--- config.mk ---
export PLATFORM = asap7
export DESIGN_NAME = truth_table_sweeper
export DESIGN_NICKNAME = d
export VERILOG_FILES = /design/src/rtl/truth_table_sweeper.sv
export SDC_FILE = /design/constraint.sdc
export NUM_CORES = 1
export LEC_CHECK = 0
export BUFFER_PORTS_ARGS = -buffer_cell BUFx2_ASAP7_75t_R
export CORE_MARGIN = 1.2
export CORE_UTILIZATION = 50
export CORNER = BC
export CTS_BUF_LIST = BUFx16f_ASAP7_75t_R
export CTS_CLUSTER_DIAMETER = 25
export DETAILED_ROUTE_END_ITERATION = 6
export GPL_TIMING_DRIVEN = 0
export PLACE_DENSITY_LB_ADDON = 0.12
export SLEW_MARGIN = 5
export SYNTH_ARGS = -nofsm -noshare
export SYNTH_HDL_FRONTEND = slang
export SYNTH_SLANG_ARGS = --single-unit
export TNS_END_PERCENT = 50
--- constraint.sdc ---
# times in ps, capacitances in fF
create_clock -name clk -period 420 [get_ports clk]
set_clock_uncertainty 10 [all_clocks]
set_input_delay 63 -clock clk [delete_from_list [all_inputs] [get_ports clk]]
set_output_delay 63 -clock clk [all_outputs]
set_load 0.5 [all_outputs]
--- src/rtl/truth_table_sweeper.sv ---
// Exhaustive truth-table sweeper: drives 2**N_IN vectors, dwells DWELL cycles, samples f_in.
// Optional build macro TT_CHECK_EN adds a comparison of the final table against expected_tt.
module truth_table_sweeper #(
  parameter int N_IN  = 4,
  parameter int DWELL = 2
) (
  input  logic                 clk,
  input  logic                 rst_n,
  input  logic                 start,
  input  logic                 abort,
  input  logic                 f_in,
`ifdef TT_CHECK_EN
  input  logic [2**N_IN-1:0]   expected_tt,
  output logic                 pass,
  output logic                 fail,
`endif
  output logic [N_IN-1:0]      vec_out,
  output logic                 busy,
  output logic                 done,
  output logic [2**N_IN-1:0]   table_out,
  output logic                 table_valid
);

  typedef enum logic [1:0] {IDLE, DRIVE, SAMPLE, DONE} state_t;

  localparam logic [7:0]      DWELL_LAST = 8'(DWELL - 1);
  localparam logic [N_IN-1:0] VEC_LAST   = {N_IN{1'b1}};
  localparam logic [N_IN-1:0] VEC_ONE    = N_IN'(1);

  state_t              state, state_nxt;
  logic [7:0]          dwell_cnt, cnt_nxt;
  logic [N_IN-1:0]     vec_nxt;
  logic [2**N_IN-1:0]  tbl_nxt;
  logic                valid_nxt;
`ifdef TT_CHECK_EN
  logic                pass_nxt, fail_nxt;
`endif

  always_comb begin
    state_nxt = state;
    cnt_nxt   = dwell_cnt;
    vec_nxt   = vec_out;
    tbl_nxt   = table_out;
    valid_nxt = table_valid;
`ifdef TT_CHECK_EN
    pass_nxt  = pass;
    fail_nxt  = fail;
`endif
    case (state)
      IDLE: begin
        // abort has priority over a simultaneous start
        if (start && !abort) begin
          state_nxt = DRIVE;
          vec_nxt   = '0;
          cnt_nxt   = '0;
          valid_nxt = 1'b0;
`ifdef TT_CHECK_EN
          pass_nxt  = 1'b0;
          fail_nxt  = 1'b0;
`endif
        end
      end
      DRIVE: begin
        if (abort) begin
          state_nxt = IDLE;
          vec_nxt   = '0;
          cnt_nxt   = '0;
        end else if (dwell_cnt == DWELL_LAST) begin
          state_nxt = SAMPLE;
          cnt_nxt   = '0;
        end else begin
          cnt_nxt   = dwell_cnt + 8'd1;
        end
      end
      SAMPLE: begin
        if (abort) begin
          state_nxt = IDLE;
          vec_nxt   = '0;
          cnt_nxt   = '0;
        end else begin
          tbl_nxt[vec_out] = f_in;
          if (vec_out == VEC_LAST) begin
            state_nxt = DONE;
          end else begin
            state_nxt = DRIVE;
            vec_nxt   = vec_out + VEC_ONE;
          end
        end
      end
      DONE: begin
        state_nxt = IDLE;
        vec_nxt   = '0;
        valid_nxt = 1'b1;
`ifdef TT_CHECK_EN
        pass_nxt  = (table_out == expected_tt);
        fail_nxt  = (table_out != expected_tt);
`endif
      end
      default: state_nxt = IDLE;
    endcase
  end

  // busy/done are registered from the next state so they line up with it
  always_ff @(posedge clk or negedge rst_n) begin
    if (!rst_n) begin
      state       <= IDLE;
      dwell_cnt   <= '0;
      vec_out     <= '0;
      busy        <= 1'b0;
      done        <= 1'b0;
      table_out   <= '0;
      table_valid <= 1'b0;
`ifdef TT_CHECK_EN
      pass        <= 1'b0;
      fail        <= 1'b0;
`endif
    end else begin
      state       <= state_nxt;
      dwell_cnt   <= cnt_nxt;
      vec_out     <= vec_nxt;
      busy        <= (state_nxt == DRIVE) || (state_nxt == SAMPLE);
      done        <= (state_nxt == DONE);
      table_out   <= tbl_nxt;
      table_valid <= valid_nxt;
`ifdef TT_CHECK_EN
      pass        <= pass_nxt;
      fail        <= fail_nxt;
`endif
    end
  end

endmodule
==> results of run 1 <==
synthesized netlist by cell type, types with 3 or more instances:
| library cell | count |
|---|---|
| INVx1 | 36 |
| DFFASRHQNx1 | 33 |
| NOR2x1 | 17 |
| OA21x2 | 17 |
| OR3x1 | 17 |
| AND3x1 | 9 |
| NAND2x1 | 9 |
| AO21x1 | 8 |
| BUFx3 | 5 |
| OAI21x1 | 5 |
| OR2x2 | 5 |
| OR5x1 | 5 |
| AND2x2 | 4 |
| AO221x1 | 4 |
| BUFx2 | 4 |
| OR4x1 | 3 |
metal layers:
metal  track usage [%]  share of wire (%)  up-vias
M7                   0                  0        -
M6                   0                  0        0
M5                2.25                3.3        0
M4                1.92                6.3       18
M3                13.1                 51       95
M2                13.2                 39     1109
M1                   -                  -      774
power breakdown:
part	total, W	internal, W	switching (W)	leakage [nW]
clock network	0.000164	0.000111	0.0000530	1.73
logic	0.0000604	0.0000274	0.0000330	12.0
registers	0.0000963	0.0000918	0.00000446	3.53
total	0.000320	0.000230	0.0000904	17.3
final cells by class:
cell class	instances	share of cell area (%)
well taps	52	4.47
plain buffers	12	3.35
inverters	38	5.03
clock buffers	5	4.73
flip-flops and latches	33	36.9
tie cells	33	4.25
repair buffers	27	5.80
multi-input cells	119	35.0
clock inverters	3	0.516
state kept, by name (all words and copies together), names as in the netlist:
| signal | count |
|---|---|
| done | 1 |
| vec_out | 4 |
| table_out | 16 |
| busy | 1 |
| dwell_cnt | 8 |
| table_valid | 1 |
| state | 2 |
through the flow:
stage / area, um^2 / hold WS [ps] / power [W] / std cells
floorplan: 28.7 / 36.1 / 0.000142 / 235
CTS: 33.9 / 38.4 / 0.000322 / 322
detailed placement: 32.1 / 37.8 / 0.000158 / 314
global placement: 32.1 / 37.7 / 0.000158 / 314
global route: 33.9 / 39.6 / 0.000329 / 322
finish: 33.9 / 37.9 / 0.000320 / 322
worst paths after layout:
check                             start      endpoint  slack [ps]  cells after the start
max                          vec_out[2]    vec_out[2]         226                      3
min                        table_out[0]  table_out[0]          38                      2
max reg2reg                  vec_out[2]    vec_out[0]         229                      5
min reg2reg                table_out[0]  table_out[0]          38                      2
max in group asynchronous         rst_n  dwell_cnt[1]         337                      1
min in group asynchronous         rst_n   table_valid          39                      1
kinds of logic after synthesis:
kind of cell | count (synthesis)
AO/OA/AOI/OAI | 40
other | 1
buffers and inverters | 50
AND/OR/NAND/NOR | 79
flip-flops | 33
worst register-to-register path: stages (launching register included):
cell and delay (ps):
DFFASRHQNx1 41, BUFx6f 19, OR4x1 27, OR4x2 42, NAND3x1 18, OA21x2 19
==> summary.md, run 1 <==
| Metric | Value |
|---|---|
| Max clock buf depth | 2 |
| Post-CTS setup buffer count | 0 |
| Register area share after synthesis | between 40% and 50% |
| Startpoint Class | register |
| Die area | 95.7 um^2 |
| Post-layout util | between 60% and 70% |
| M3 wire length | around 240 um |
| Total CTS buffers | 5 |
| Worst EP required | about 350 ps |
| LEAKAGE | 17.3 nW |
| PnR worst setup slack | 226 ps |
| Critical Path Max Stage Delay | a little over 40 ps |
| Worst Path Class, Setup | reg -> out |
| Crit. End Element | output pin |
| Post-synth top flop | DFFASRHQNx1 |
| Synth Cell Area | around 27 um^2 |
| Chip Width | between 9 and 10 um |
| H-tree depth | 2 |
| WP buf/inv | 3 |
| CP Max Fanout | 8 |
| Post-place setup slack | 207 ps |
| Synth top area cells | DFFASRHQNx1, OA21x2, INVx1 |
| Unrepaired setup endpoints after global routing | no |
| Pins Over Slew Limit | 0 |
| Vias in the first global route | 1858 |
| Final cycle utilization of the critical path | between 40% and 50% |
| Nets | 274 |
| Global Route Usage Sum | roughly 6.3% |
| Area grow syn2layout | 24.4% |
| Total grt overflow | 0 |
| Simple-gate share of the synthesized area | a little over a quarter |
| Worst Path Arrival | 121 ps |
| Vias per Instance | a little over 6 |
| # Max-Cap Violations | 0 |
| CP max stage cell | DFFASRHQNx1 |
| Hold buffers post-CTS | 0 |
| Asr flop ratio synth | 100% |
| Clk slew on worst S/H paths | ~7.6 ps |
| Drt drc | 0 |
| First-pass GRT wire length | 804 um |
| Clock Tree Root | BUFx16f |
| Result of the run | finished, final reports clean |
| Fin crit period | between 150 and 200 ps |
| Initial DRT Pass Iterations | 3 |
| Yosys warns | 1 |
| Share of cells above drive strength 1 | about 30% |
| Diode count | 0 |
| Post_cts resized | 0 |
| Max-slew headroom | about 66% |
| DPL Wire Length | 351 um |
| Final GP Congestion | between 0.5 and 0.6 |
| Most common cell after layout, fill and taps aside | INVx1 |
| Final setup viols | 0 |
| Initial DRC Count | between 40 and 50 |
| Sequential cell area | roughly 13 um^2 |
| # IOs | 28 |
| Peak supply drop | ~2.9 mV |
| Main combinational cell family by area after synthesis | simple AND/OR/NAND/NOR gates |
| Total routed wirelength | between 400 and 500 um |
| Final ANT Viol Nets | 0 |
| Commonest cells after routing, fill and taps aside | INVx1, DFFASRHQNx1, TIEHIx1, BUFx2 |
| I/O Buffers | 27 |
| Cell taking the most area after synthesis | DFFASRHQNx1 |
| Least-Margin Pin Slew | 109 ps |
| XOR/XNOR Fraction of Synth Area | 0% |
| Area share of fa/ha/maj cells after synthesis | 0% |
| M2 Wirelength | 187 um |
| Fillers | 300 |
| Routed len/inst | 1.48 um |
| Fmax | 5140 MHz |
| Synth top area share | a little under half |
| Post-synthesis compound-gate area fraction | between 10% and 20% |
| Routed vias | between 1500 and 2000 |
| Cell count after synthesis | ~200 |
| Core Region | a little over 50 um^2 |
| M4 WL | about 30 um |
| TNS Setup | 0 ps |
| Largest net degree at the start of global routing | 34 |
| Core Rows | 26 |
| Critical path cell sequence | BUFx6f -> INVx1 -> BUFx2 |
| Clock sink count | 33 |
| Distinct cells, synth | 33 |
| Worst skew pair latency | between 30 and 40 ps |
| Syn_area_per_cell | 0.134 um^2 |
| Endpoints failing hold | 0 |
| Initial Util | 53.3% |
| Min-Delay Path Class | reg -> reg |
| Multi-input combinational cell area | 11.9 um^2 |
| Flops & latches, synth | 33 |
| Power Density | between 9000 and 10000 nW/um^2 |
| Critical path's top delay family | buffers and inverters |
| TritonCTS clock tree | done |
| Die H | between 9 and 10 um |
Note: power is estimated with default switching activity, not from simulation.
==> run 2, diff against run 1 <==
Clock period 420 ps to 160 ps, I/O delays scaled along.
==> run 2 against run 1 <==
Net effect: the run now ends with setup timing unresolved; total power rose to 2.8 times the previous value; clock-buffer cell count did not move; clock power rose to 2.6 times the previous value; first-iteration DRC count rose by 28%; via count rose by 7.3%; cell count rose by 6.5%; combinational power rose to 3.5 times the previous value; final area rose by 9.8%; sequential share of layout area fell by 3.3 points; global-route usage rose by 0.66 points; critical path type is now reg -> reg; critical endpoint is now vec_out[0]; largest cell class is now multi-input combinational cells.
==> summary.md, run 2 (synthesis results as in run 1) <==
| Metric | Value |
|---|---|
| Initial DRC Count | 60 (+28%) |
| Drt drc | 0 (unchanged) |
| Biggest registers after layout | table_out x16, dwell_cnt x8, vec_out x4 |
| Worst Path Class, Setup | reg -> reg |
| Core Region | 51.2 um^2 (unchanged) |
| Clock sink count | 33 (unchanged) |
| Vias in the first global route | 1885 (+1.5%) |
| Power Density | 23900 nW/um^2 (+150%) |
| Clock Tree Root | BUFx16f |
| # Max-Cap Violations | 0 (unchanged) |
| Total routed wirelength | 534 um (+12%) |
| Max-slew headroom | 66.0% (about the same) |
| TritonCTS clock tree | done |
| Design Area, Final | 37.3 um^2 (+9.8%) |
| Max reg flops | 16 (unchanged) |
| Fillers | 260 (-13%) |
| Final setup viols | 30 (+30) |
| Clk slew on worst S/H paths | 8 ps (about the same) |
| Initial DRT Pass Iterations | 3 (unchanged) |
| Least-Margin Pin Slew | 109 ps (-0.176 ps) |
| Hold buffers post-CTS | 0 (unchanged) |
| M3 wire length | 253 um (+4.1%) |
| Area grow syn2layout | 36.6% |
| Chip Width | 9.78 um (unchanged) |
| Peak supply drop | 7.00 mV (+140%) |
| Endpoints failing hold | 0 (unchanged) |
| Nets | 295 (+7.7%) |
| Result of the run | finished with violations |
| Fmax | approximately 5700 MHz |
| Vias per Instance | 6.24 (+0.74%) |
| Worst skew pair latency | 31 ps (about the same) |
| Crit. End Element | register |
| Worst Path Arrival | 183 ps (+62 ps) |
| Worst EP required | 167 ps (-180 ps) |
| Largest net degree at the start of global routing | 34 (unchanged) |
| # IOs | 28 (unchanged) |
| Total CTS buffers | 5 (unchanged) |
| Share of cells above drive strength 1 | 40.2% (+10 points) |
| Unrepaired setup endpoints after global routing | yes |
| Violated checks | setup timing |
| M4 WL | 39 um (+30%) |
| Post-place setup slack | -23.9 ps (-231 ps) |
| Max clock buf depth | 2 (unchanged) |
| Final cycle utilization of the critical path | 111% |
| Core Rows | 26 (unchanged) |
| Area after DPL | 32.4 um^2 (+0.86%) |
| Global Route Usage Sum | 6.94% (+0.66 points) |
| Pins Over Slew Limit | 0 (unchanged) |
| H-tree depth | 2 (unchanged) |
| Die area | 95.7 um^2 (unchanged) |
| Routed vias | 2142 (+7.3%) |
| Diode count | 0 (unchanged) |
| Largest Register | table_out |
| DPL Wire Length | 358 um (+2.2%) |
| Final ANT Viol Nets | 0 (unchanged) |
| Initial Util | 53.3% (unchanged) |
| M2 Wirelength | 223 um (+19%) |
| I/O Buffers | 27 (unchanged) |
| Fin crit period | approximately 180 ps |
| PnR worst setup slack | -16.9 ps (-242 ps) |
| LEAKAGE | 21.8 nW (+27%) |
| Min-Delay Path Class | in -> async |
| First-pass GRT wire length | 868 um (+8.0%) |
| Final GP Congestion | 0.520 (-2.2%) |
| Startpoint Class | register |
| Total grt overflow | 0 (unchanged) |
| Routed len/inst | 1.56 um (+4.9%) |
| CP Max Fanout | 6 (-2) |
| Commonest cells after routing, fill and taps aside | INVx1, DFFASRHQNx1, TIEHIx1, BUFx2, BUFx3 |
| Die H | 9.78 um (unchanged) |
run 2: routing by layer:
layer	part of all wire [%]	GRT usage, %	vias to the layer above
M7	0	0	-
M2	42	16.4	1197
M4	7.3	2.29	20
M5	3.4	2.46	0
M6	0	0	0
M3	47	12.9	109
M1	-	-	816
run 2: worst max-delay path: stages (launching register included):
cell and delay, ps:
DFFASRHQNx1 48, OR4x1 29, OR4x2 39, NAND3x1 18, OA21x2 18
run 2: final cells by class:
| class | instances | area (um^2) | share of cell area (%) |
|---|---|---|---|
| sequential | 33 | 12.5 | 33.6 |
| tap | 52 | 1.52 | 4.07 |
| buffer | 9 | 1.01 | 2.70 |
| multi-input combinational | 119 | 12.7 | 34.0 |
| timing repair buffer | 51 | 4.46 | 12.0 |
| clock inverter | 3 | 0.160 | 0.431 |
| clock buffer | 5 | 1.60 | 4.31 |
| inverter | 38 | 1.90 | 5.09 |
| tie | 33 | 1.44 | 3.87 |
run 2: power by group:
group          leakage (nW)  total (W)  switching [W]  internal (W)
Combinational          16.6   0.000212       0.000102      0.000110
Clock                  1.71   0.000425       0.000136      0.000289
Sequential             3.53   0.000253      0.0000123      0.000241
Total                  21.8   0.000890       0.000251      0.000640
run 2: worst paths after layout:
kind | endpoint | slack (ps) | from | cells past startpoint
min | table_out[13] | 0.5 | rst_n | 1
max in group asynchronous | table_out[0] | 116 | rst_n | 1
max reg2reg | vec_out[0] | -17 | vec_out[2] | 4
min in group clk | busy | 6 | start | 2
max | vec_out[0] | -17 | vec_out[2] | 4
min reg2reg | table_out[0] | 38 | table_out[0] | 2
run 2: through the flow:
stage	hold WS [ps]	setup TNS [ps]	power, W	util [%]	cells
5_1_grt	3.09	-405	0.000914	72.8	343
4_1_cts	2.64	-306	0.000886	71.6	342
6_report	0.474	-255	0.000890	72.8	343
3_3_place_gp	36.1	-309	0.000419	63.4	314
3_5_place_dp	35.9	-308	0.000420	63.4	314
2_1_floorplan	-2.90	-131	0.000377	-	235
run 2: repair_timing:
| action | 4_1_cts | 5_1_grt |
|---|---|---|
| pin swaps | 18 | 21 |
| endpoints found under the hold margin | 0 | 0 |
| setup endpoints to repair | 30 | 35 |
| gates cloned | 3 | 0 |
| setup buffers | 17 | 4 |
| gates resized for setup | 19 | 20 |
==> run 3, diff against run 2 <==
Settings changed: ABC_AREA from default to 1, REMOVE_ABC_BUFFERS from default to 1.
==> run 3 against run 2 <==
Net effect: the flow still finishes with violations (setup timing); synthesized cell count shrank 7.9%; first-iteration DRC count shrank 40%; setup slack lost 1.5 ps; critical path type unchanged; critical endpoint is now table_out[14]; largest cell class unchanged; highest routed layer unchanged.
==> summary.md, run 3 <==
| Metric | Value |
|---|---|
| Register area share after synthesis | 46.7% (+0.85 points) |
| Worst Path Class, Setup | reg -> reg |
| Power Density | 29300 nW/um^2 (+22%) |
| CP most frequent cell | NAND2x1 |
| # IOs | 28 (unchanged) |
| Routed vias | 1783 (-17%) |
| Flop2flop setup slack | -18 ps (-2 ps) |
| Biggest registers after layout | table_out x16, dwell_cnt x8, vec_out x4 |
| DPL Wire Length | 319 um (-11%) |
| Synth top cells by count | INVx1, NAND2x1, DFFASRHQNx1 |
| Internal cell power | 0.000705 W (+10%) |
| Core Region | 50.8 um^2 (-0.74%) |
| H-tree depth | 2 (unchanged) |
| Clk pwr share | 40.3% (-7.5 points) |
| Endpoints failing hold | 0 (unchanged) |
| Worst Path Arrival | 185 ps (about the same) |
| P_sw | 0.000334 W (+33%) |
| Initial DRT Pass Iterations | 3 (unchanged) |
| Die area | 94.4 um^2 (-1.4%) |
| RR Startpoint | state[1] |
| Reg2reg end | table_out[14] |
| CP Max Fanout | 5 (-1) |
| Area after DPL | 31.3 um^2 (-3.6%) |
| Max clock buf depth | 2 (unchanged) |
| Min-Delay Path Class | in -> async |
| Total routed wirelength | 450 um (-16%) |
| Critical Path Max Stage Delay | 45 ps (-3 ps) |
| Max-slew headroom | 66.4% (+0.41 points) |
| Yosys warns | 1 (unchanged) |
| Final setup viols | 30 (unchanged) |
| Worst skew pair latency | 31 ps (about the same) |
| Synth Cell Area | 26.8 um^2 (-1.8%) |
| Fin crit period | 178 ps (+1.50 ps) |
| Total grt overflow | 0 (unchanged) |
| Clk slew on worst S/H paths | 7 ps (about the same) |
| LEAKAGE | 20.8 nW (-4.8%) |
| Max reg flops | 16 (unchanged) |
| Cell taking the most area after synthesis | DFFASRHQNx1 |
| First-pass GRT wire length | 774 um (-11%) |
| Area grow syn2layout | 32.7% |
| # Max-Cap Violations | 0 (unchanged) |
| Flops & latches, synth | 33 (unchanged) |
| Least-Margin Pin Slew | 107 ps (-1.30 ps) |
| PnR worst setup slack | -18.4 ps (-1.50 ps) |
| Diode count | 0 (unchanged) |
| Synth top area cells | DFFASRHQNx1, NAND2x1, INVx1 |
| Distinct cells, synth | 29 (-12%) |
| Asr flop ratio synth | 100% (unchanged) |
| Fin Hold WS | 1.85 ps (+1.38 ps) |
| Largest net degree at the start of global routing | 34 (unchanged) |
| Crit. End Element | register |
| Fmax | 5610 MHz (-0.84%) |
| Combinational power share | 31.6% (+7.8 points) |
| I/O Buffers | 27 (unchanged) |
| Final cycle utilization of the critical path | 111% (+0.94 points) |
| WP buf/inv | 1 (+1) |
| Core Rows | 26 (unchanged) |
| Chip Width | 9.72 um (-0.70%) |
| Nets | 273 (-7.5%) |
| Most common cell after layout, fill and taps aside | INVx1 |
| Design Area, Final | 35.5 um^2 (-4.6%) |
| Pins Over Slew Limit | 0 (unchanged) |
| Clock sink count | 33 (unchanged) |
| Peak supply drop | 9.49 mV (+36%) |
| Cell count after synthesis | 187 (-7.9%) |
| Startpoint Class | register |
| Die H | 9.72 um (-0.70%) |
| Post-synth top flop | DFFASRHQNx1 |
| Worst EP required | 166 ps (about the same) |
| Share of cells above drive strength 1 | 37.9% (-2.3 points) |
| Seq pwr share | 28.1% (-0.3 points) |
| Initial DRC Count | 36 (-40%) |
| Critical path's top delay family | simple AND/OR/NAND/NOR gates |
| Commonest cells after routing, fill and taps aside | INVx1, DFFASRHQNx1, TIEHIx1, NAND2x1, BUFx2 |
| Largest Register | table_out |
| Critical path cell sequence | INVx2 -> AND3x4 -> NAND2x2 -> NOR2x2 -> NAND2x1 -> NAND2x1 -> OA21x2 |
| Final GP Congestion | 0.525 (+0.96%) |
| Syn_area_per_cell | 0.143 um^2 (+6.6%) |
| Synth top area share | 46.7% (+0.85 points) |
| Unrepaired setup endpoints after global routing | yes |
| Global Route Usage Sum | 6.21% (-0.73 points) |
| Total power | 0.00104 W (+17%) |
| FF-to-FF path depth | 7 (+3) |
| Violated checks | setup timing |
| Final ANT Viol Nets | 0 (unchanged) |
| Switching part of the total | 32.2% (+4.0 points) |
| Result of the run | finished with violations |
| Vias per Instance | 5.55 (-11%) |
| Drt drc | 0 (unchanged) |
| Routed len/inst | 1.40 um (-10%) |
| Vias in the first global route | 1688 (-10%) |
| Total CTS buffers | 5 (unchanged) |
| TritonCTS clock tree | done |
| Clock Tree Root | BUFx16f |
| Initial Util | 52.7% (-0.58 points) |
| CP max stage cell | DFFASRHQNx1 |
[run 3: repair_timing]
action | CTS | global route
gates cloned | 0 | 0
pin swaps | 11 | 7
hold endpoints to repair | 0 | 0
endpoints found under the setup margin | 33 | 33
setup buffers | 15 | 4
resized for setup | 6 | 15
hold buffers | 0 | 0
[run 3: worst max-delay path by stage]
stage	startpoint	endpoint	slack (ps)	depth (start not counted)
finish	state[1]	table_out[14]	-18	7
global route	state[1]	table_out[14]	-22	7
CTS	state[1]	table_out[10]	-17	7
detailed placement	vec_out[2]	vec_out[0]	-27	4
global placement	vec_out[2]	vec_out[0]	-28	4
floorplan	state[1]	table_out[14]	-15	7
[run 3: per-layer routing]
layer,vias to the layer above,wire (um),global-route usage [%]
M7,-,0,0
M6,0,0,0
M5,0,13,2.09
M4,15,28,2.22
M3,75,212,11.0
M2,988,195,15.1
M1,705,-,-
[run 3: cell families (layout without fill, tap and decap cells)]
family,after synthesis,count (layout),share of synthesized area [%]
AOI/OAI and AO/OA,38,38,16.1
xor gates and xnor gates,5,5,3.00
buffers and inverters,43,93,8.12
and+or+nand+nor,67,67,25.9
DFF,33,33,46.7
other,1,33,0.163
[run 3: metrics by stage]
stage                     util, %  cells  setup slack [ps]  TNS (ps)
after floorplan                 -    215             -15.1      -212
after global placement       61.5    294             -27.6      -433
after detailed placement     61.5    294             -27.0      -467
after CTS                    67.9    317             -16.6      -336
after global routing         69.9    321             -22.3      -476
final                        69.9    321             -18.4      -341
[run 3: final cells by class]
cell class	instances	area, um^2
Fill cell	279	15.3
Multi-Input combinational cell	110	12.7
Clock buffer	5	1.60
Tie cell	33	1.44
Timing Repair Buffer	46	3.78
Sequential cell	33	12.5
Clock inverter	3	0.131
Tap cell	52	1.52
Inverter	39	1.82
[run 3: power groups by stage]
stage	registers, W	logic [W]	clock network [W]
final	0.000292	0.000329	0.000419
after CTS	0.000295	0.000296	0.000423
after global placement	0.000303	0.000243	0
after global routing	0.000294	0.000346	0.000435
after detailed placement	0.000303	0.000244	0
after floorplan	0.000300	0.000201	0
